This design was run with modified .lib files in place of the original ASAP7 PDK's. Gate delays, capacitances and power were changed (see the excerpt below), so these are not the results of the original ASAP7. The PDK's .lef, .gds and wire RC files are unchanged.

===== config.mk =====
export PLATFORM = asap7
export DESIGN_NAME = seq_sub64b_flat
export DESIGN_NICKNAME = d
export VERILOG_FILES = /design/src/rtl/seq_sub64b_if.sv /design/src/rtl/seq_sub64b.sv /design/src/flat_wrapper.sv
export SDC_FILE = /design/constraint.sdc
export NUM_CORES = 1
export LEC_CHECK = 0
export BC_NLDM_LIB_FILES = /design/modified/asap7sc7p5t_AO_RVT_FF_nldm_211120.lib /design/modified/asap7sc7p5t_INVBUF_RVT_FF_nldm_220122.lib /design/modified/asap7sc7p5t_OA_RVT_FF_nldm_211120.lib /design/modified/asap7sc7p5t_SIMPLE_RVT_FF_nldm_211120.lib /design/modified/asap7sc7p5t_SEQ_RVT_FF_nldm_220123.lib
export BUFFER_PORTS_ARGS = -buffer_cell BUFx2_ASAP7_75t_R
export CORE_MARGIN = 0.5
export CORE_UTILIZATION = 64
export CORNER = BC
export CTS_BUF_LIST = BUFx4_ASAP7_75t_R BUFx8_ASAP7_75t_R
export DETAILED_ROUTE_END_ITERATION = 16
export PLACE_DENSITY_LB_ADDON = 0.1
export SLEW_MARGIN = 15
export SYNTH_ARGS = -nofsm -noshare
export SYNTH_HDL_FRONTEND = slang
export SYNTH_SLANG_ARGS = --single-unit

===== constraint.sdc =====
# times in ps, capacitances in fF
create_clock -name clk -period 340 [get_ports clk]
set_clock_uncertainty 15 [all_clocks]
set_input_delay 51 -clock clk [delete_from_list [all_inputs] [get_ports clk]]
set_output_delay 51 -clock clk [all_outputs]
set_load 2 [all_outputs]

===== src/rtl/seq_sub64b_if.sv =====
// rtl/seq_sub64b_if.sv - operand/result handshake bundle for the digit-serial subtractor
interface seq_sub64b_if #(
  parameter int WIDTH = 64
);
  logic             in_valid;
  logic             in_ready;
  logic [WIDTH-1:0] A;
  logic [WIDTH-1:0] B;
  logic             borrow_in;
  logic             out_valid;
  logic             out_ready;
  logic [WIDTH-1:0] diff;
  logic             borrow_out;
  logic             ovf;
  logic             zero;

  // Upstream/downstream side: supplies operands and consumes results
  modport master (
    output in_valid, A, B, borrow_in, out_ready,
    input  in_ready, out_valid, diff, borrow_out, ovf, zero
  );

  // Subtractor side
  modport slave (
    input  in_valid, A, B, borrow_in, out_ready,
    output in_ready, out_valid, diff, borrow_out, ovf, zero
  );
endinterface


===== src/rtl/seq_sub64b.sv =====
// rtl/seq_sub64b.sv - multi-cycle subtractor, one DIGIT-bit slice per clock with a registered borrow
module seq_sub64b #(
  parameter int WIDTH = 64,
  parameter int DIGIT = 4
) (
  input  logic         clk,
  input  logic         rst_n,
  seq_sub64b_if.slave  bus
);
  localparam int N  = WIDTH / DIGIT;
  localparam int CW = (N > 1) ? $clog2(N) : 1;

  typedef enum logic [1:0] {
    IDLE = 2'd0,
    RUN  = 2'd1,
    DONE = 2'd2
  } state_t;

  state_t           state;
  state_t           state_next;
  logic             accept;
  logic             in_ready;
  logic             out_valid;

  // Operands shift right one digit per RUN cycle, so the active digit is always at bit 0
  logic [WIDTH-1:0] a_reg;
  logic [WIDTH-1:0] b_reg;
  logic             borrow_reg;
  // Operand sign bits are shifted out during RUN, so keep them for the overflow flag
  logic             a_msb;
  logic             b_msb;
  logic [CW-1:0]    k;
  // Partial result fills from the top; after N shifts digit 0 sits at bit 0
  logic [WIDTH-1:0] res_reg;

  logic [DIGIT:0]   digit_sub;
  logic [WIDTH-1:0] res_next;
  logic             last_digit;

  logic [WIDTH-1:0] diff_reg;
  logic             borrow_out_reg;
  logic             ovf_reg;
  logic             zero_reg;

  assign digit_sub  = {1'b0, a_reg[DIGIT-1:0]} - {1'b0, b_reg[DIGIT-1:0]}
                    - (DIGIT+1)'(borrow_reg);
  assign res_next   = {digit_sub[DIGIT-1:0], res_reg[WIDTH-1:DIGIT]};
  assign last_digit = (k == CW'(N - 1));

  // State register
  always_ff @(posedge clk or negedge rst_n) begin
    if (!rst_n) begin
      state <= IDLE;
    end else begin
      state <= state_next;
    end
  end

  // Next-state and handshake outputs
  always_comb begin
    state_next = state;
    in_ready   = 1'b0;
    out_valid  = 1'b0;
    accept     = 1'b0;
    case (state)
      IDLE: begin
        in_ready = 1'b1;
        if (bus.in_valid) begin
          accept     = 1'b1;
          state_next = RUN;
        end
      end
      RUN: begin
        if (last_digit) begin
          state_next = DONE;
        end
      end
      DONE: begin
        out_valid = 1'b1;
        if (bus.out_ready) begin
          state_next = IDLE;
        end
      end
      default: state_next = IDLE;
    endcase
  end

  // Working registers: load on accept, then consume one digit per RUN cycle
  always_ff @(posedge clk or negedge rst_n) begin
    if (!rst_n) begin
      a_reg      <= '0;
      b_reg      <= '0;
      borrow_reg <= 1'b0;
      a_msb      <= 1'b0;
      b_msb      <= 1'b0;
      k          <= '0;
      res_reg    <= '0;
    end else if (accept) begin
      a_reg      <= bus.A;
      b_reg      <= bus.B;
      borrow_reg <= bus.borrow_in;
      a_msb      <= bus.A[WIDTH-1];
      b_msb      <= bus.B[WIDTH-1];
      k          <= '0;
      res_reg    <= '0;
    end else if (state == RUN) begin
      a_reg      <= a_reg >> DIGIT;
      b_reg      <= b_reg >> DIGIT;
      borrow_reg <= digit_sub[DIGIT];
      res_reg    <= res_next;
      k          <= k + CW'(1);
    end
  end

  // Result registers: captured only when the final digit completes, held otherwise
  always_ff @(posedge clk or negedge rst_n) begin
    if (!rst_n) begin
      diff_reg       <= '0;
      borrow_out_reg <= 1'b0;
      ovf_reg        <= 1'b0;
      zero_reg       <= 1'b0;
    end else if (state == RUN && last_digit) begin
      diff_reg       <= res_next;
      borrow_out_reg <= digit_sub[DIGIT];
      ovf_reg        <= (a_msb != b_msb) && (res_next[WIDTH-1] != a_msb);
      zero_reg       <= ~|res_next;
    end
  end

  assign bus.in_ready   = in_ready;
  assign bus.out_valid  = out_valid;
  assign bus.diff       = diff_reg;
  assign bus.borrow_out = borrow_out_reg;
  assign bus.ovf        = ovf_reg;
  assign bus.zero       = zero_reg;
endmodule


===== src/flat_wrapper.sv =====
// flat-port wrapper written by rule: the top's interface ports become plain ports
module seq_sub64b_flat 
#(
  parameter int WIDTH = 64,
  parameter int DIGIT = 4
)
  (clk, rst_n, bus_in_valid, bus_A, bus_B, bus_borrow_in, bus_out_ready, bus_in_ready, bus_out_valid, bus_diff, bus_borrow_out, bus_ovf, bus_zero);
  seq_sub64b_if #(.WIDTH(WIDTH)) bus_i ();
  input  logic clk;
  input  logic rst_n;
  input wire logic [$bits(bus_i.in_valid)-1:0] bus_in_valid;
  input wire logic [$bits(bus_i.A)-1:0] bus_A;
  input wire logic [$bits(bus_i.B)-1:0] bus_B;
  input wire logic [$bits(bus_i.borrow_in)-1:0] bus_borrow_in;
  input wire logic [$bits(bus_i.out_ready)-1:0] bus_out_ready;
  output wire logic [$bits(bus_i.in_ready)-1:0] bus_in_ready;
  output wire logic [$bits(bus_i.out_valid)-1:0] bus_out_valid;
  output wire logic [$bits(bus_i.diff)-1:0] bus_diff;
  output wire logic [$bits(bus_i.borrow_out)-1:0] bus_borrow_out;
  output wire logic [$bits(bus_i.ovf)-1:0] bus_ovf;
  output wire logic [$bits(bus_i.zero)-1:0] bus_zero;
  assign bus_i.in_valid = bus_in_valid;
  assign bus_i.A = bus_A;
  assign bus_i.B = bus_B;
  assign bus_i.borrow_in = bus_borrow_in;
  assign bus_i.out_ready = bus_out_ready;
  assign bus_in_ready = bus_i.in_ready;
  assign bus_out_valid = bus_i.out_valid;
  assign bus_diff = bus_i.diff;
  assign bus_borrow_out = bus_i.borrow_out;
  assign bus_ovf = bus_i.ovf;
  assign bus_zero = bus_i.zero;
  seq_sub64b #(.WIDTH(WIDTH), .DIGIT(DIGIT)) u_core (.clk(clk), .rst_n(rst_n), .bus(bus_i));
endmodule

===== asap7_excerpts/config.mk =====
# Some lines of asap7/config.mk
# The design's config.mk overrides what is set with ?=.
export DONT_USE_CELLS          = *x1p*_ASAP7* *xp*_ASAP7*
export DONT_USE_CELLS          += SDF* ICG*
export IO_PLACER_H             ?= M4
export IO_PLACER_V             ?= M5
export MIN_ROUTING_LAYER       ?= M2
export MIN_CLK_ROUTING_LAYER   ?= M4
export MAX_ROUTING_LAYER       ?= M7

===== asap7_excerpts/tech.lef =====
# Some lines of asap7/lef/asap7_tech_1x_201209.lef
LAYER M1
  TYPE ROUTING ;
  DIRECTION VERTICAL ;
  PITCH 0.036 ;
  WIDTH 0.018 ;
END M1
LAYER M2
  TYPE ROUTING ;
  DIRECTION HORIZONTAL ;
  WIDTH 0.018 ;
  PITCH 0.045 0.036 ;
END M2
LAYER M3
  TYPE ROUTING ;
  DIRECTION VERTICAL ;
  PITCH 0.036 ;
  WIDTH 0.018 ;
END M3
LAYER M4
  TYPE ROUTING ;
  DIRECTION HORIZONTAL ;
  PITCH 0.048 ;
  WIDTH 0.024 ;
END M4
LAYER M5
  TYPE ROUTING ;
  DIRECTION VERTICAL ;
  PITCH 0.048 ;
  WIDTH 0.024 ;
END M5
LAYER M6
  TYPE ROUTING ;
  DIRECTION HORIZONTAL ;
  PITCH 0.064 ;
  WIDTH 0.032 ;
END M6
LAYER M7
  TYPE ROUTING ;
  DIRECTION VERTICAL ;
  PITCH 0.064 ;
  WIDTH 0.032 ;
  TYPE ROUTING ;
  DIRECTION VERTICAL ;
END M7
# Some lines of asap7/lef/asap7sc7p5t_28_R_1x_220121a.lef
SITE asap7sc7p5t
  CLASS CORE ;
  SIZE 0.054 BY 0.270 ;
END asap7sc7p5t

===== asap7_excerpts/setRC.tcl =====
# Some lines of asap7/setRC.tcl
# kohm/um and fF/um, for estimates until the routed wires are extracted.
set_layer_rc -layer M2 -resistance 4.62311E-02 -capacitance 1.84542E-01
set_layer_rc -layer M3 -resistance 3.63251E-02 -capacitance 1.53955E-01
set_layer_rc -layer M4 -resistance 2.03083E-02 -capacitance 1.89434E-01
set_layer_rc -layer M5 -resistance 1.93005E-02 -capacitance 1.71593E-01
set_layer_rc -layer M6 -resistance 1.18619E-02 -capacitance 1.76146E-01
set_layer_rc -layer M7 -resistance 1.25311E-02 -capacitance 1.47030E-01
set_wire_rc -signal -resistance 3.23151E-02 -capacitance 1.73323E-01
set_wire_rc -clock -resistance 5.13971E-02 -capacitance 1.44549E-01

===== asap7_excerpts/modified/cells.lib =====
/* Modified .lib (not the original ASAP7 values) */
/* An excerpt, not the whole library; the values are the modified ones that the flow read. Cells:
   for some kinds of gate, the type with the most total area after synthesis (run 1). It also covers
   part of the worst setup path after synthesis (run 1). Delay tables are given for some arcs of
   that path, cut to the rows and columns near its slews and loads. Where several tables fit an
   arc's edges, the slowest sets its delay; tables that set no delay on this path are left out.
   Further tables are examples, with their first few index points only. Units and nominal
   conditions, the same in each file, are given once. Everything else is left out. */
/* /design/modified/asap7sc7p5t_AO_RVT_FF_nldm_211120.lib (modified) */
library (asap7sc7p5t_AO_RVT_FF_nldm_211120) {
  delay_model : table_lookup;
  capacitive_load_unit (1,ff);
  leakage_power_unit : "1pW";
  time_unit : "1ps";
  voltage_unit : "1V";
  nom_voltage : 0.77;
  lu_table_template (delay_template_7x7_x1) {
    variable_1 : input_net_transition;
    variable_2 : total_output_net_capacitance;
  }
  power_lut_template (power_template_7x7_x1) {
    variable_1 : input_transition_time;
    variable_2 : total_output_net_capacitance;
  }
  cell (AO32x1_ASAP7_75t_R) {
    area : 0.11664;
    leakage_power () {
      value : 76.1863;
    }
    pin (Y) {
      direction : output;
      function : "(A1 * A2 * A3) + (B1 * B2)";
      max_capacitance : 46.08;
      timing () {
        related_pin : "A3";
        timing_sense : positive_unate;
        timing_type : combinational;
        when : "(A1 * A2 * !B1 * !B2)";
        cell_rise (delay_template_7x7_x1) {
          index_1 ("5, 10");
          index_2 ("0.72, 1.44");
          values ( \
            "10.0958, 11.5859", \
            "10.5241, 12.0164" \
          );
        }
      }
      internal_power () {
        related_pin : "B2";
        when : "(!A1 * !A2 * !A3 * B1)";
        rise_power (power_template_7x7_x1) {
          index_1 ("5, 10");
          index_2 ("0.72, 1.44");
          values ( \
            "0.130127, 0.134861", \
            "0.126424, 0.130827" \
          );
        }
      }
    }
    pin (A1) {
      direction : input;
      capacitance : 0.611526;
    }
    pin (A2) {
      direction : input;
      capacitance : 0.516711;
    }
    pin (A3) {
      direction : input;
      capacitance : 0.569193;
    }
    pin (B1) {
      direction : input;
      capacitance : 0.5345;
    }
    pin (B2) {
      direction : input;
      capacitance : 0.487398;
    }
  }
}
/* /design/modified/asap7sc7p5t_INVBUF_RVT_FF_nldm_220122.lib (modified) */
library (asap7sc7p5t_INVBUF_RVT_FF_nldm_211120) {
  lu_table_template (delay_template_7x7_x1) {
    variable_1 : input_net_transition;
    variable_2 : total_output_net_capacitance;
  }
  power_lut_template (power_template_7x7_x1) {
    variable_1 : input_transition_time;
    variable_2 : total_output_net_capacitance;
  }
  cell (BUFx2_ASAP7_75t_R) {
    area : 0.0729;
    leakage_power () {
      value : 52.1872;
    }
    pin (Y) {
      direction : output;
      function : "A";
      max_capacitance : 92.16;
      timing () {
        related_pin : "A";
        timing_sense : positive_unate;
        timing_type : combinational;
        cell_rise (delay_template_7x7_x1) {
          index_1 ("5, 10, 20");
          index_2 ("1.44, 2.88");
          values ( \
            "10.2664, 12.1166", \
            "11.5, 13.3455", \
            "13.6862, 15.5202" \
          );
        }
      }
    }
    pin (A) {
      direction : input;
      capacitance : 0.496256;
    }
  }
  cell (INVx1_ASAP7_75t_R) {
    area : 0.04374;
    leakage_power () {
      value : 29.0284;
    }
    pin (Y) {
      direction : output;
      function : "!A";
      max_capacitance : 46.08;
      timing () {
        related_pin : "A";
        timing_sense : negative_unate;
        timing_type : combinational;
        cell_fall (delay_template_7x7_x1) {
          index_1 ("10, 20, 40");
          index_2 ("1.44, 2.88");
          values ( \
            "7.61924, 10.9149", \
            "9.75379, 13.7845", \
            "12.496, 17.9465" \
          );
        }
      }
      internal_power () {
        related_pin : "A";
        rise_power (power_template_7x7_x1) {
          index_1 ("5, 10, 20");
          index_2 ("0.72, 1.44, 2.88");
          values ( \
            "0.110841, 0.114156, 0.116876", \
            "0.106721, 0.108716, 0.110735", \
            "0.10816, 0.10894, 0.10959" \
          );
        }
      }
    }
    pin (A) {
      direction : input;
      capacitance : 0.738413;
    }
  }
}
/* /design/modified/asap7sc7p5t_OA_RVT_FF_nldm_211120.lib (modified) */
library (asap7sc7p5t_OA_RVT_FF_nldm_211120) {
  lu_table_template (delay_template_7x7_x1) {
    variable_1 : input_net_transition;
    variable_2 : total_output_net_capacitance;
  }
  cell (OAI21x1_ASAP7_75t_R) {
    area : 0.11664;
    leakage_power () {
      value : 86.0801;
    }
    pin (Y) {
      direction : output;
      function : "(!A1 * !A2) + (!B)";
      max_capacitance : 46.08;
      timing () {
        related_pin : "A1";
        timing_sense : negative_unate;
        timing_type : combinational;
        cell_rise (delay_template_7x7_x1) {
          index_1 ("5, 10");
          index_2 ("0.72, 1.44, 2.88");
          values ( \
            "7.01417, 8.77684, 12.1872", \
            "8.39916, 10.1342, 13.555" \
          );
        }
      }
    }
    pin (A1) {
      direction : input;
      capacitance : 1.05333;
    }
    pin (A2) {
      direction : input;
      capacitance : 0.917082;
    }
    pin (B) {
      direction : input;
      capacitance : 1.17206;
    }
  }
}
/* /design/modified/asap7sc7p5t_SIMPLE_RVT_FF_nldm_211120.lib (modified) */
library (asap7sc7p5t_SIMPLE_RVT_FF_nldm_250407) {
  lu_table_template (delay_template_7x7) {
    variable_1 : input_net_transition;
    variable_2 : total_output_net_capacitance;
  }
  cell (AND4x1_ASAP7_75t_R) {
    area : 0.10206;
    cell_leakage_power : 30.4245;
    leakage_power () {
      value : 30.4245;
    }
    pin (Y) {
      direction : output;
      function : "(A * B * C * D)";
      max_capacitance : 46.08;
      timing () {
        related_pin : "D";
        timing_sense : positive_unate;
        timing_type : combinational;
        cell_rise (delay_template_7x7) {
          index_1 ("20, 40");
          index_2 ("0.72, 1.44");
          values ( \
            "11.8206, 13.2915", \
            "12.553, 14.0603" \
          );
        }
      }
    }
    pin (A) {
      direction : input;
      capacitance : 0.703621;
    }
    pin (B) {
      direction : input;
      capacitance : 0.656829;
    }
    pin (C) {
      direction : input;
      capacitance : 0.654959;
    }
    pin (D) {
      direction : input;
      capacitance : 0.67416;
    }
  }
  cell (FAx1_ASAP7_75t_R) {
    area : 0.20412;
    cell_leakage_power : 94.5295;
    leakage_power () {
      value : 94.5295;
    }
    pin (CON) {
      direction : output;
      function : "(!A * !B) + (!A * !CI) + (!B * !CI)";
      max_capacitance : 46.08;
    }
    pin (SN) {
      direction : output;
      function : "(A * B * !CI) + (A * !B * CI) + (!A * B * CI) + (!A * !B * !CI)";
      max_capacitance : 46.08;
      timing () {
        related_pin : "CI";
        timing_sense : non_unate;
        timing_type : combinational;
        cell_rise (delay_template_7x7) {
          index_1 ("5, 10, 20");
          index_2 ("1.44, 2.88, 5.76");
          values ( \
            "20.8167, 31.4529, 52.6232", \
            "21.6973, 32.3671, 53.567", \
            "23.4197, 34.1804, 55.4154" \
          );
        }
      }
    }
    pin (A) {
      direction : input;
      capacitance : 2.28847;
    }
    pin (B) {
      direction : input;
      capacitance : 2.51102;
    }
    pin (CI) {
      direction : input;
      capacitance : 1.84944;
    }
  }
  cell (NAND2x1_ASAP7_75t_R) {
    area : 0.08748;
    cell_leakage_power : 55.4973;
    leakage_power () {
      value : 55.4973;
    }
    pin (Y) {
      direction : output;
      function : "(!A) + (!B)";
      max_capacitance : 46.08;
      timing () {
        related_pin : "A";
        timing_sense : negative_unate;
        timing_type : combinational;
        cell_rise (delay_template_7x7) {
          index_1 ("5, 10, 20");
          index_2 ("0.72, 1.44, 2.88");
          values ( \
            "4.57541, 5.75675, 8.05309", \
            "5.54245, 6.73084, 9.04281", \
            "7.25364, 8.66763, 11.0708" \
          );
        }
      }
    }
    pin (A) {
      direction : input;
      capacitance : 1.17609;
    }
    pin (B) {
      direction : input;
      capacitance : 1.1778;
    }
  }
  cell (NOR2x1_ASAP7_75t_R) {
    area : 0.08748;
    cell_leakage_power : 42.6618;
    leakage_power () {
      value : 42.6618;
    }
    pin (Y) {
      direction : output;
      function : "(!A * !B)";
      max_capacitance : 46.08;
      timing () {
        related_pin : "A";
        timing_sense : negative_unate;
        timing_type : combinational;
        cell_rise (delay_template_7x7) {
          index_1 ("5, 10, 20");
          index_2 ("0.72, 1.44, 2.88");
          values ( \
            "5.62883, 7.19599, 10.2612", \
            "6.63989, 8.25707, 11.3376", \
            "7.94246, 9.87059, 13.2935" \
          );
        }
      }
    }
    pin (A) {
      direction : input;
      capacitance : 1.30733;
    }
    pin (B) {
      direction : input;
      capacitance : 1.32503;
    }
  }
  cell (OR3x1_ASAP7_75t_R) {
    area : 0.08748;
    cell_leakage_power : 49.5086;
    leakage_power () {
      value : 49.5086;
    }
    pin (Y) {
      direction : output;
      function : "(A) + (B) + (C)";
      max_capacitance : 46.08;
      timing () {
        related_pin : "A";
        timing_sense : positive_unate;
        timing_type : combinational;
        cell_rise (delay_template_7x7) {
          index_1 ("5, 10");
          index_2 ("0.72, 1.44");
          values ( \
            "6.69031, 8.08429", \
            "7.63277, 9.02852" \
          );
        }
      }
    }
    pin (A) {
      direction : input;
      capacitance : 0.705991;
    }
    pin (B) {
      direction : input;
      capacitance : 0.662242;
    }
    pin (C) {
      direction : input;
      capacitance : 0.697969;
    }
  }
  cell (TIEHIx1_ASAP7_75t_R) {
    area : 0.04374;
    cell_leakage_power : 0.639986;
    leakage_power () {
      value : 0.639986;
    }
    pin (H) {
      direction : output;
      function : "1";
    }
  }
  cell (XNOR2x2_ASAP7_75t_R) {
    area : 0.16038;
    cell_leakage_power : 125.036;
    leakage_power () {
      value : 125.036;
    }
    pin (Y) {
      direction : output;
      function : "(A * B) + (!A * !B)";
      max_capacitance : 92.16;
      timing () {
        related_pin : "A";
        timing_sense : non_unate;
        timing_type : combinational;
        cell_rise (delay_template_7x7) {
          index_1 ("5, 10, 20");
          index_2 ("1.44, 2.88, 5.76");
          values ( \
            "10.9897, 12.1914, 14.349", \
            "11.6021, 12.8067, 14.962", \
            "12.6738, 13.8769, 16.0378" \
          );
        }
      }
    }
    pin (A) {
      direction : input;
      capacitance : 1.158;
    }
    pin (B) {
      direction : input;
      capacitance : 1.08534;
    }
  }
}
/* /design/modified/asap7sc7p5t_SEQ_RVT_FF_nldm_220123.lib (modified) */
library (asap7sc7p5t_SEQ_RVT_FF_nldm_220123) {
  lu_table_template (delay_template_7x7) {
    variable_1 : input_net_transition;
    variable_2 : total_output_net_capacitance;
  }
  power_lut_template (passive_power_template_7x1) {
    variable_1 : input_transition_time;
  }
  cell (DFFASRHQNx1_ASAP7_75t_R) {
    area : 0.37908;
    leakage_power () {
      value : 102.962;
    }
    pin (QN) {
      direction : output;
      function : "IQN";
      max_capacitance : 46.08;
      timing () {
        related_pin : "CLK";
        timing_sense : non_unate;
        timing_type : rising_edge;
        cell_fall (delay_template_7x7) {
          index_1 ("5, 10");
          index_2 ("1.44, 2.88, 5.76");
          values ( \
            "35.1834, 40.6782, 49.0592", \
            "36.5208, 42.0162, 50.3947" \
          );
        }
      }
    }
    pin (CLK) {
      direction : input;
      capacitance : 0.538373;
      internal_power () {
        when : "(!D * !RESETN * !SETN * !QN)";
        rise_power (passive_power_template_7x1) {
          index_1 ("5, 10, 20");
          values ( \
            "0.264255, 0.260431, 0.256728" \
          );
        }
      }
    }
    pin (D) {
      direction : input;
      capacitance : 0.667069;
    }
    pin (RESETN) {
      direction : input;
      capacitance : 0.859113;
    }
    pin (SETN) {
      direction : input;
      capacitance : 1.24597;
    }
    ff (IQN,IQNN) {
      clear : "!SETN";
      clocked_on : "CLK";
      next_state : "!D";
      preset : "!RESETN";
    }
  }
}

# results with the modified .lib
Word-level counts from Yosys, hierarchy flattened
Cells that the tools add are included.
Cells by class
  add/subtract/negate cells: 3
  equal/unequal tests: 8
  muxes and demuxes: 18
  reductions and logical operators: 7
Operators by type and width (count)
  $mux W64: 6
  $reduce_or A64 Y1: 1
  $mux W4: 2
  $mux W1: 6
  $mux W2: 3
  $pmux W2 S3: 1
  $sub A4 B4 Y5: 1
  $sub A5 B1 Y5: 1
  $add A4 B1 Y4 const B: 1
  $eq A4 B4 Y1 const B: 1
  $ne A2 B2 Y1 const B: 2
  $reduce_and A3 Y1: 1
  $eq A2 B1 Y1 const B: 1
  $eq A2 B2 Y1 const B: 1
  $logic_and A1 B1 Y1: 2
  $logic_not A2 Y1: 1
  $ne A1 B1 Y1: 2
  $ne A2 B1 Y1 const B: 1
  $reduce_bool A2 Y1: 1
  $logic_not A1 Y1: 1
Storage, ports and cells
  register bits after elaboration: 268
  input port bits: 133
  output and inout bits: 69
  word-level logic and storage cells: 48

Longest topological paths before layout
Gate-level depths: netlist (run 1).
  depth in word-level cells: 4
  gate-level depth with buffers: 8
  gate-level depth less buffers: 8

Worst setup path before layout (run 1)
OpenSTA, ideal clock, no wires.
  path type: reg-to-reg
  start: register u_core.b_reg[0]
  end: register u_core.zero_reg (netlist: u_core.bus.zero)
  library setup time: 12.7 ps
  arrival: 146.0 ps
  data required time: 312.3 ps
  path slack: 166.4 ps
  stages on the path, launching flop included: 8
  buffers on the path: 0
  period minus slack after synthesis: 173.6 ps
  path through: DFFASRHQNx1 FAx1 INVx1 FAx1 AND4x1 AND5x1 AND4x1 AO32x1
Between the ends
  longest elaborated chain between the ends: 4
Ends and longest elaborated chain
  start, declared: line seq_sub64b.sv:27  | logic [WIDTH-1:0] b_reg;
  start signal, assigned: line seq_sub64b.sv:100  | b_reg <= bus.B;
  start signal, assigned: line seq_sub64b.sv:108  | b_reg <= b_reg >> DIGIT;
  $sub A4 B4 Y5: line seq_sub64b.sv:45  | assign digit_sub = {1'b0, a_reg[DIGIT-1:0]} - {1'b0, b_reg[DIGIT-1:0]}
  $sub A5 B1 Y5: line seq_sub64b.sv:46  | - (DIGIT+1)'(borrow_reg);
  $reduce_or A64 Y1: line seq_sub64b.sv:126  | zero_reg <= ~|res_next;
  $logic_not A1 Y1: line seq_sub64b.sv:126
  end signal, assigned: line seq_sub64b.sv:126
  end, declared: line seq_sub64b.sv:43  | logic zero_reg;
Every way passes these cells.
A chain may end at the register's enable or synchronous reset.

Final worst setup path (run 1)
  start: register u_core.state[1]
  end: register u_core.a_reg[57]
Between the ends
  longest elaborated chain between the ends: 3
  elaborated cells on any way between the ends: 5
  classes of those cells: eq/ne (1); mux (2); reduce/logical (2)
Ends and longest elaborated chain
  start, declared: line seq_sub64b.sv:19  | state_t state;
  start signal, assigned: line seq_sub64b.sv:55  | state <= state_next;
  $logic_not A2 Y1: line seq_sub64b.sv:65  | case (state)
  $mux W1: line seq_sub64b.sv:65
  $mux W64 / $reduce_bool A2 Y1 (equally long branches)
  end signal, assigned: line seq_sub64b.sv:99  | a_reg <= bus.A;
  end signal, assigned: line seq_sub64b.sv:107  | a_reg <= a_reg >> DIGIT;
  end, declared: line seq_sub64b.sv:26  | logic [WIDTH-1:0] a_reg;
Parallel ways exist; a longest one is shown, timed or not.

Cells and area after synthesis (run 1), for the excerpt's cell types
Cells by type
  DFFASRHQNx1: count 264, area 100.077 um2
  AO32x1: count 109, area 12.714 um2
  INVx1: count 194, area 8.486 um2
  OAI21x1: count 67, area 7.815 um2
  OR3x1: count 66, area 5.774 um2
  NAND2x1: count 65, area 5.686 um2
  BUFx2: count 75, area 5.468 um2
  NOR2x1: count 18, area 1.575 um2
  AND4x1: count 12, area 1.225 um2
  XNOR2x2: count 4, area 0.642 um2
  FAx1: count 2, area 0.408 um2
  TIEHIx1: count 1, area 0.044 um2
  types not in the excerpt (14): count 239, area 24.640 um2
  all cells: count 1116, area 174.552 um2

Cell delays on the worst setup path before layout (run 1)
OpenSTA, ideal clock, no wires.
Launch
  path type: reg-to-reg
  clock arrival at the launching flip-flop: 0.0 ps
Arc by arc
  DFFASRHQNx1: arc CLK -> QN, edge in and out rise -> fall, input transition 0.0 ps, load 3.82 fF, arc delay 42.1 ps
  FAx1: arc B -> CON, edge in and out fall -> rise, input transition 27.2 ps, load 0.74 fF, arc delay 13.0 ps
  INVx1: arc A -> Y, edge in and out rise -> fall, input transition 17.0 ps, load 1.85 fF, arc delay 10.2 ps
  FAx1: arc CI -> SN, edge in and out fall -> rise, input transition 12.6 ps, load 2.90 fF, arc delay 33.0 ps
  AND4x1: arc D -> Y, edge in and out rise -> rise, input transition 38.2 ps, load 0.60 fF, arc delay 12.2 ps
  AND5x1: arc E -> Y, edge in and out rise -> rise, input transition 5.2 ps, load 0.65 fF, arc delay 14.9 ps
  AND4x1: arc C -> Y, edge in and out rise -> rise, input transition 6.2 ps, load 0.57 fF, arc delay 10.6 ps
  AO32x1: arc A3 -> Y, edge in and out rise -> rise, input transition 4.8 ps, load 0.67 fF, arc delay 10.0 ps
End of the path
  arrival: 146.0 ps
  data required time: 312.3 ps
  path slack: 166.4 ps

# results with the modified .lib
==> results of run 1 <==
==> worst paths after layout <==
| check | start | to |
|---|---|---|
| max in group asynchronous | rst_n | u_core.res_reg[13] |
| min in group asynchronous | rst_n | u_core.bus.diff[22] |
| min reg2reg | u_core.bus.diff[62] | u_core.bus.diff[62] |
| max | u_core.state[1] | u_core.a_reg[57] |
| max reg2reg | u_core.state[1] | u_core.a_reg[57] |
| min | bus_B[57] | u_core.b_reg[57] |
==> synthesized netlist by cell type, types with 2 or more instances <==
master	n	area, um2
AO21x1_ASAP7_75t_R	123	10.8
AO32x1_ASAP7_75t_R	109	12.7
MAJx2_ASAP7_75t_R	2	0.262
XNOR2x2_ASAP7_75t_R	4	0.642
BUFx6f_ASAP7_75t_R	8	1.17
BUFx12f_ASAP7_75t_R	6	1.57
NAND2x1_ASAP7_75t_R	65	5.69
BUFx3_ASAP7_75t_R	2	0.175
OR3x1_ASAP7_75t_R	66	5.77
AND2x2_ASAP7_75t_R	4	0.350
NOR2x1_ASAP7_75t_R	18	1.57
FAx1_ASAP7_75t_R	2	0.408
BUFx2_ASAP7_75t_R	75	5.47
DFFASRHQNx1_ASAP7_75t_R	264	100
OA21x2_ASAP7_75t_R	65	6.63
INVx1_ASAP7_75t_R	194	8.49
AND5x1_ASAP7_75t_R	7	0.816
AND3x1_ASAP7_75t_R	3	0.262
OAI21x1_ASAP7_75t_R	67	7.81
AO221x1_ASAP7_75t_R	14	2.04
OR2x2_ASAP7_75t_R	2	0.175
AND4x1_ASAP7_75t_R	12	1.22
==> cell type report <==
| class | count | area (um2) | area share |
|---|---|---|---|
| clock buffer | 58 | 8.54 | 0.0393 |
| tie | 264 | 11.5 | 0.0531 |
| multi-input combinational | 566 | 57.6 | 0.265 |
| timing repair buffer | 365 | 27.5 | 0.126 |
| inverter | 194 | 8.50 | 0.0391 |
| tap | 122 | 3.56 | 0.0164 |
| clock inverter | 1 | 0.0583 | 0.000268 |
| sequential | 264 | 100 | 0.460 |
==> cells by family after synthesis <==
group	count (synthesis)
AND/OR/NAND/NOR	178
buffers and inverters	285
AO/OA/AOI/OAI	379
adder cells (fa/ha/maj)	4
XOR/XNOR	5
flip-flops	264
other	1
==> where the power goes <==
group	switching [uW]	leakage (uW)	internal [uW]
Combinational	1320	0.0429	1290
Sequential	352	0.0161	1530
Clock	412	0.00432	779
Total	2080	0.0634	3600
==> repair_timing <==
item	CTS	global route
setup buffers	0	0
hold buffers	138	9
hold endpoints to repair	140	12
==> per-stage QoR <==
step | setup WS (ps) | power [uW]
detailed placement | 123 | 4420
floorplan | 166 | 4040
CTS | 104 | 5640
finish | 35.3 | 5680
global route | 74.0 | 5840
global placement | 126 | 4370
==> layer usage <==
layer	wire (um)	GRT usage	up-vias
M7	0	0	-
M1	-	-	4703
M5	124	0.0341	0
M4	522	0.0319	167
M6	0	0	0
M3	1860	0.286	1262
M2	1100	0.345	7004
==> worst register-to-register path: cells and delay by family (launching register included) <==
family / cells / stage delay [ps]
buffers and inverters: 2 / 47
AND/OR/NAND/NOR: 2 / 184
AO/OA/AOI/OAI: 1 / 15
flip-flops: 1 / 39
==> impl_metrics.json, run 1 <==
{
  "cp_slowest_cell": "DFFASRHQNx1_ASAP7_75t_R",
  "postSynthCellCount": 1116,
  "number_of_placed_i_o_pins": 202,
  "cp_common_cell": "BUFx6f_ASAP7_75t_R",
  "fin_hold_ws_ps": 2.79,
  "path_max_fanout": 113,
  "syn-cell-area_um2": 175,
  "synthDistinctLibCells": 26,
  "avgRoutedWirePerCell_um": 1.96,
  "cts-root-to-sink-buffers": 3,
  "critPathLaunchType": "flip-flop",
  "half_perimeter_wire_length_of_the_detailed_placement_result_mm": 2.27,
  "largest_net_degree_at_the_start_of_global_routing": 114,
  "finalCoreUtilization": 0.801,
  "synth_compound_gate_area_share": 0.230,
  "synth_comb_area_leader": "compound AO/OA/AOI/OAI gates",
  "routed_wl_mm": 3.60,
  "hold_path_class": "primary input to flip-flop",
  "number_of_storage_elements_in_the_synthesis_netlist": 264,
  "via_cell_ratio": 7.16,
  "insertedDiodeCount": 0,
  "setup.worst_path.end_class": "flip-flop",
  "synth_fa_ha_area_frac": 0.00384,
  "power.static_leakage_uw": 0.0634,
  "sequential_element_share_of_the_synthesized_area": 0.573,
  "grt_pass1_wl_mm": 5.72,
  "final_cell_mix": "BUFx2_ASAP7_75t_R, DFFASRHQNx1_ASAP7_75t_R, TIEHIx1_ASAP7_75t_R",
  "gp_congestion": 0.562,
  "final_antenna_net_count": 0,
  "yosys_warnings": 1,
  "critical_path_cell_count": 5,
  "drt_pass1_iterations": 4,
  "synth_xor_xnor_area_share": 0.00459,
  "fp-row-count": 61,
  "start_util": 0.643,
  "port_buffers": 201,
  "path_cells": "BUFx6f -> NAND2x1 -> BUFx6f -> NOR2x1 -> AO221x1",
  "synth_ff_type": "DFFASRHQNx1_ASAP7_75t_R",
  "finalWorstPathRequiredPeriod_ps": 305,
  "synth_simple_gate_area_frac": 0.0917,
  "fillerInstances": 1272,
  "cpLargestDelayFamily": "simple AND/OR/NAND/NOR gates",
  "placement.cell_area_um2": 198,
  "die_h_um": 17.5,
  "share_of_post_route_cells_with_drive_strength_above_1": 0.296,
  "number_of_global_route_vias_before_repair": 11900,
  "status": "complete, no violations",
  "rsz0062_at_grt": "false",
  "final-setup-viol-count": 0,
  "synthToLayoutAreaGrowth_pct": 24.5,
  "gr-usage-all-layers": 0.140,
  "postLayoutCellArea_um2": 217,
  "postSynth.asyncResetShare": 1.00,
  "cts_root_buffer": "BUFx4_ASAP7_75t_R",
  "timing.setup.tns_ps": 0,
  "finalNonFillerCells": 1834,
  "worst_hold_path.num_cells": 3,
  "first_iter_violations": 587,
  "fp.coreArea_um2": 271,
  "crit_buf_inv": 2,
  "max-cap-violations": 0,
  "fraction_of_the_cycle_the_final_worst_path_needs": 0.896,
  "critical_path_arrival_ps": 337,
  "htreeDepth": 2,
  "worst_path_largest_cell_delay_ps": 39,
  "drc": 0,
  "maxClockFrequency_mhz": 3280,
  "finalNetCount": 1825,
  "finalMaxSlewViolations": 0,
  "syn-mean-instance-area_um2": 0.156,
  "grt_overflow": 0,
  "cts-buffers-inserted": 35,
  "cts_sinks": 264,
  "criticalPathCategory": "flip-flop to flip-flop",
  "power_per_cell_area_nw_per_um2": 26100,
  "finalHoldViolations": 0,
  "commonest_non_fill_non_tap_cell_in_the_layout": "BUFx2_ASAP7_75t_R",
  "max_slew.worst_pin.slew_ps": 246,
  "ir_drop_mv": 15.0,
  "tritoncts": "done",
  "cp.required_ps": 372,
  "reg2reg_slack_ps": 35,
  "dieWidth_um": 17.5,
  "dp.cells": 1628,
  "cts_resized": 0,
  "worst-r2r-cell-count": 5,
  "clk_pin_slew_ps": 10,
  "routed-via-count": 13100,
  "slew_limit_headroom": 0.230,
  "clk_latency_ps": 52,
  "die_footprint_um2": 307
}
No activity file was read; power rests on OpenSTA's default activity.
==> run 2: changes to the inputs <==
- CORE_UTILIZATION: 64 -> 35
# results with the modified .lib
==> impl_metrics.json, run 2 (synthesized netlist as in run 1, its figures left out) <==
{
  "multiInputGateArea_um2": 57.6,
  "r2r_start": "u_core.state[0]",
  "top_routing_layer_in_use": "M5",
  "cts_resized": 0,
  "port_buffers": 201,
  "avgRoutedWirePerCell_um": 2.16,
  "first_iter_violations": 379,
  "cts-root-to-sink-buffers": 3,
  "max_slew.worst_pin.slew_ps": 254,
  "grt_pass1_wl_mm": 6.24,
  "clk_latency_ps": 50,
  "largest_net_degree_at_the_start_of_global_routing": 110,
  "rsz0062_at_grt": "false",
  "ir_drop_mv": 11.4,
  "finalNonFillerCells": 1868,
  "start_util": 0.354,
  "cp.required_ps": 274,
  "path_max_fanout": 109,
  "setup.worst_path.end_class": "output port",
  "seq_power_share": 0.322,
  "wirelength_m2_mm": 1.66,
  "worst-r2r-cell-count": 4,
  "finalHoldViolations": 0,
  "cts_root_buffer": "BUFx8_ASAP7_75t_R",
  "routed-via-count": 12800,
  "share_of_post_route_cells_with_drive_strength_above_1": 0.292,
  "clk_pin_slew_ps": 10,
  "crit_start": "u_core.state[1]",
  "finalNetCount": 1814,
  "fillerInstances": 2579,
  "gr-usage-all-layers": 0.0901,
  "fp-row-count": 82,
  "drt_pass1_iterations": 4,
  "m3_wirelength_mm": 1.95,
  "timing.setup.tns_ps": 0,
  "cts_sinks": 264,
  "number_of_placed_i_o_pins": 202,
  "finalWorstPathRequiredPeriod_ps": 257,
  "die_h_um": 23.3,
  "number_of_global_route_vias_before_repair": 11600,
  "die_footprint_um2": 544,
  "fp.coreArea_um2": 493,
  "cts_hold_buf": 133,
  "status": "complete, no violations",
  "max-cap-violations": 0,
  "via_cell_ratio": 6.83,
  "finalMaxSlewViolations": 0,
  "power.switching_uw": 2110,
  "tritoncts": "done",
  "grt_overflow": 0,
  "timing.critical_path.to": "bus_out_valid",
  "final_antenna_net_count": 0,
  "m4_length_um": 310,
  "htreeDepth": 2,
  "gp_congestion": 0.523,
  "final-setup-viol-count": 0,
  "share_comb_of_total_power": 0.448,
  "final_cell_mix": "BUFx2_ASAP7_75t_R, DFFASRHQNx1_ASAP7_75t_R, TIEHIx1_ASAP7_75t_R",
  "reg2reg_slack_ps": 118,
  "power.static_leakage_uw": 0.0637,
  "fraction_of_the_cycle_the_final_worst_path_needs": 0.756,
  "seq_area_um2": 100,
  "maxClockFrequency_mhz": 3890,
  "hold_path_class": "primary input to flip-flop",
  "dieWidth_um": 23.3,
  "fin_hold_ws_ps": 3.80,
  "cts-buffers-inserted": 38,
  "half_perimeter_wire_length_of_the_detailed_placement_result_mm": 2.60,
  "critPathLaunchType": "flip-flop",
  "swShare": 0.362,
  "criticalPathCategory": "flip-flop to output port",
  "routed_wl_mm": 4.04,
  "power_frac_clock": 0.230,
  "synthToLayoutAreaGrowth_pct": 25.4,
  "slew_limit_headroom": 0.207,
  "insertedDiodeCount": 0,
  "drc": 0,
  "commonest_non_fill_non_tap_cell_in_the_layout": "BUFx2_ASAP7_75t_R",
  "p_int_uw": 3720,
  "power_per_cell_area_nw_per_um2": 26700,
  "critical_path_arrival_ps": 191,
  "timing.rr.end": "u_core.a_reg[40]",
  "dp.cells": 1670,
  "post-cts-setup-buffer-count": 0
}
## run 2: cell types whose count changed in the layout (fill, tap and decap cells not counted)
cell,previous run,this run
INVx2_ASAP7_75t_R,2,3
BUFx3_ASAP7_75t_R,7,8
BUFx4f_ASAP7_75t_R,0,1
BUFx4_ASAP7_75t_R,23,17
BUFx6f_ASAP7_75t_R,10,9
BUFx8_ASAP7_75t_R,36,46
BUFx2_ASAP7_75t_R,347,333
## run 2: how the worst min path moves through the flow
stage	start	to	cells past startpoint
2_1_floorplan	u_core.bus.diff[62]	u_core.bus.diff[62]	1
3_3_place_gp	u_core.bus.diff[62]	u_core.bus.diff[62]	1
3_5_place_dp	u_core.bus.diff[62]	u_core.bus.diff[62]	1
4_1_cts	bus_B[60]	u_core.b_reg[60]	3
5_1_grt	bus_B[60]	u_core.b_reg[60]	3
6_report	bus_B[60]	u_core.b_reg[60]	3
## run 2: metrics by stage
| stage | power, uW | area, um2 | util | setup slack [ps] |
|---|---|---|---|---|
| after global placement | 4450 | 199 | 0.405 | 131 |
| after floorplan | 4040 | 186 | - | 166 |
| after global routing | 6050 | 219 | 0.444 | 88.1 |
| after detailed placement | 4470 | 199 | 0.405 | 129 |
| after CTS | 5860 | 219 | 0.444 | 99.4 |
| final | 5830 | 219 | 0.444 | 83.0 |
## run 2: power groups by stage
stage	combinational, uW	sequential [uW]	clock, uW
3_3_place_gp	2550	1900	0
5_1_grt	2740	1910	1400
6_report	2610	1880	1340
3_5_place_dp	2570	1900	0
2_1_floorplan	2210	1840	0
4_1_cts	2620	1880	1360
## run 2: critical path, cell delays in order (launching register included)
cell,delay (ps)
DFFASRHQNx1_ASAP7_75t_R,50
BUFx6f_ASAP7_75t_R,21
NOR2x1_ASAP7_75t_R,23
BUFx2_ASAP7_75t_R,17
## run 2: cell type report
| class | instances | area share |
|---|---|---|
| Timing Repair Buffer | 351 | 0.121 |
| Sequential cell | 264 | 0.457 |
| Tap cell | 164 | 0.0219 |
| Clock buffer | 63 | 0.0447 |
| Multi-Input combinational cell | 566 | 0.263 |
| Inverter | 194 | 0.0388 |
| Clock inverter | 2 | 0.000533 |
| Tie cell | 264 | 0.0528 |
## run 2: layer usage
| metal | GRT usage | vias to the layer above |
|---|---|---|
| M5 | 0.0195 | 0 |
| M7 | 0 | - |
| M2 | 0.224 | 7255 |
| M1 | - | 4684 |
| M6 | 0 | 0 |
| M3 | 0.174 | 673 |
| M4 | 0.0266 | 153 |
==> run 3: changes to the inputs <==
- clock period: 340 -> 210 ps (I/O delays scaled with it)
# results with the modified .lib
==> impl_metrics.json, run 3 (synthesized netlist as in run 1, its figures left out) <==
{
  "number_of_global_route_vias_before_repair": 13100,
  "start_util": 0.354,
  "power.switching_uw": 3590,
  "postLayoutSetupSlackWorst_ps": 2.44,
  "finalNetCount": 2103,
  "cts_root_buffer": "BUFx8_ASAP7_75t_R",
  "grt_pass1_wl_mm": 6.66,
  "routed-via-count": 14000,
  "htreeDepth": 2,
  "power_frac_clock": 0.215,
  "avgRoutedWirePerCell_um": 1.97,
  "seq_area_um2": 100,
  "max-cap-violations": 0,
  "path_max_fanout": 49,
  "share_of_post_route_cells_with_drive_strength_above_1": 0.396,
  "fp-row-count": 82,
  "fillerInstances": 2656,
  "synthToLayoutAreaGrowth_pct": 38.0,
  "status": "complete, no violations",
  "timing.setup.tns_ps": 0,
  "half_perimeter_wire_length_of_the_detailed_placement_result_mm": 2.75,
  "power_per_cell_area_nw_per_um2": 42500,
  "fraction_of_the_cycle_the_final_worst_path_needs": 0.988,
  "rsz0062_at_grt": "false",
  "setup.worst_path.end_class": "flip-flop",
  "drc": 0,
  "final_cell_mix": "BUFx2_ASAP7_75t_R, DFFASRHQNx1_ASAP7_75t_R, TIEHIx1_ASAP7_75t_R",
  "seq_power_share": 0.296,
  "finalHoldViolations": 0,
  "commonest_non_fill_non_tap_cell_in_the_layout": "BUFx2_ASAP7_75t_R",
  "p_int_uw": 6660,
  "slew_limit_headroom": 0.544,
  "insertedDiodeCount": 0,
  "dieWidth_um": 23.3,
  "max_slew.worst_pin.slew_ps": 146,
  "drt_pass1_iterations": 6,
  "postLayoutCellArea_um2": 241,
  "clk_pin_slew_ps": 8,
  "multiInputGateArea_um2": 57.7,
  "largest_net_degree_at_the_start_of_global_routing": 67,
  "cp_slowest_cell": "DFFASRHQNx1_ASAP7_75t_R",
  "gp_congestion": 0.517,
  "critPathLaunchType": "flip-flop",
  "cp.required_ps": 229,
  "finalWorstPathRequiredPeriod_ps": 208,
  "number_of_placed_i_o_pins": 202,
  "final_antenna_net_count": 0,
  "clk_latency_ps": 49,
  "finalMaxSlewViolations": 0,
  "final-setup-viol-count": 0,
  "die_h_um": 23.3,
  "via_cell_ratio": 6.47,
  "port_buffers": 201,
  "share_comb_of_total_power": 0.489,
  "die_footprint_um2": 544,
  "criticalPathCategory": "flip-flop to flip-flop",
  "tritoncts": "done",
  "power.static_leakage_uw": 0.0724,
  "swShare": 0.350,
  "routed_wl_mm": 4.25,
  "gr-usage-all-layers": 0.0953,
  "grt_overflow": 0,
  "cts-root-to-sink-buffers": 3,
  "worst_path_largest_cell_delay_ps": 41,
  "placement.cell_area_um2": 201,
  "cts_sinks": 264,
  "cts-buffers-inserted": 39,
  "fp.coreArea_um2": 493,
  "hold_path_class": "primary input to async pin",
  "maxClockFrequency_mhz": 4820,
  "detailedPlace.worstSlack_ps": 26.3,
  "first_iter_violations": 340,
  "path_cells": "INVx2 -> NAND2x1 -> BUFx6f -> BUFx6f -> OAI21x1",
  "critical_path_arrival_ps": 226,
  "cp_common_cell": "BUFx6f_ASAP7_75t_R",
  "ir_drop_mv": 11.1
}
[run 3: cell count changes in the layout (fill, tap and decap cells not counted), sizes merged]
cell and change:
BUF +288, INV +3
[run 3: area by class of cell]
class,count,share of cell area
Multi-Input combinational cell,566,0.240
Inverter,194,0.0353
Tap cell,164,0.0199
Sequential cell,264,0.415
Clock buffer,63,0.0406
Timing Repair Buffer,639,0.200
Tie cell,264,0.0479
Clock inverter,5,0.00145
[run 3: per-stage QoR]
step / hold slack (ps) / instances / total power, uW / util
2_1_floorplan: 1.79 / 1379 / 6550 / -
3_3_place_gp: 17.2 / 1688 / 7280 / 0.409
3_5_place_dp: 17.7 / 1688 / 7300 / 0.409
4_1_cts: -21.3 / 2108 / 10200 / 0.481
5_1_grt: -0.0584 / 2159 / 10600 / 0.489
6_report: 0.730 / 2159 / 10200 / 0.489
[run 3: power groups by stage]
stage                     logic (uW)  clock network (uW)  registers, uW
after global placement          4220                   0           3060
after detailed placement        4240                   0           3060
after CTS                       4920                2220           3040
after global routing            5240                2290           3090
after floorplan                 3570                   0           2970
final                           5010                2200           3030
[run 3: what timing repair did]
item | in CTS | in global routing
endpoints found under the hold margin | 161 | 20
endpoints found under the setup margin | 0 | 1
gates resized for setup | 0 | 1
setup buffers | 0 | 1
hold buffers | 352 | 50
[run 3: path summary, 6_finish.rpt]
kind,depth (start not counted),slack (ps),endpoint,from
min reg2reg,1,17,u_core.bus.diff[62],u_core.bus.diff[62]
min in group clk,5,3,u_core.a_reg[3],bus_A[3]
max in group asynchronous,4,146,u_core.res_reg[38],rst_n
max reg2reg,5,2,u_core.res_reg[5],u_core.state[0]
max,5,2,u_core.res_reg[5],u_core.state[0]
min,4,0.7,u_core.res_reg[43],rst_n
[run 3: layer usage]
metal,vias up,global-route usage,routed length [um]
M7,-,0,0
M6,0,0,0
M5,0,0.0225,151
M4,158,0.0275,364
M3,814,0.192,2100
M2,7743,0.226,1640
M1,5264,-,-
[run 3: worst max-delay path: cells and delay by family (launching register included)]
kind                   cells  cell delay [ps]
buffers and inverters      3               57
AND/OR/NAND/NOR            1               12
AO/OA/AOI/OAI              1               20
flip-flops                 1               41
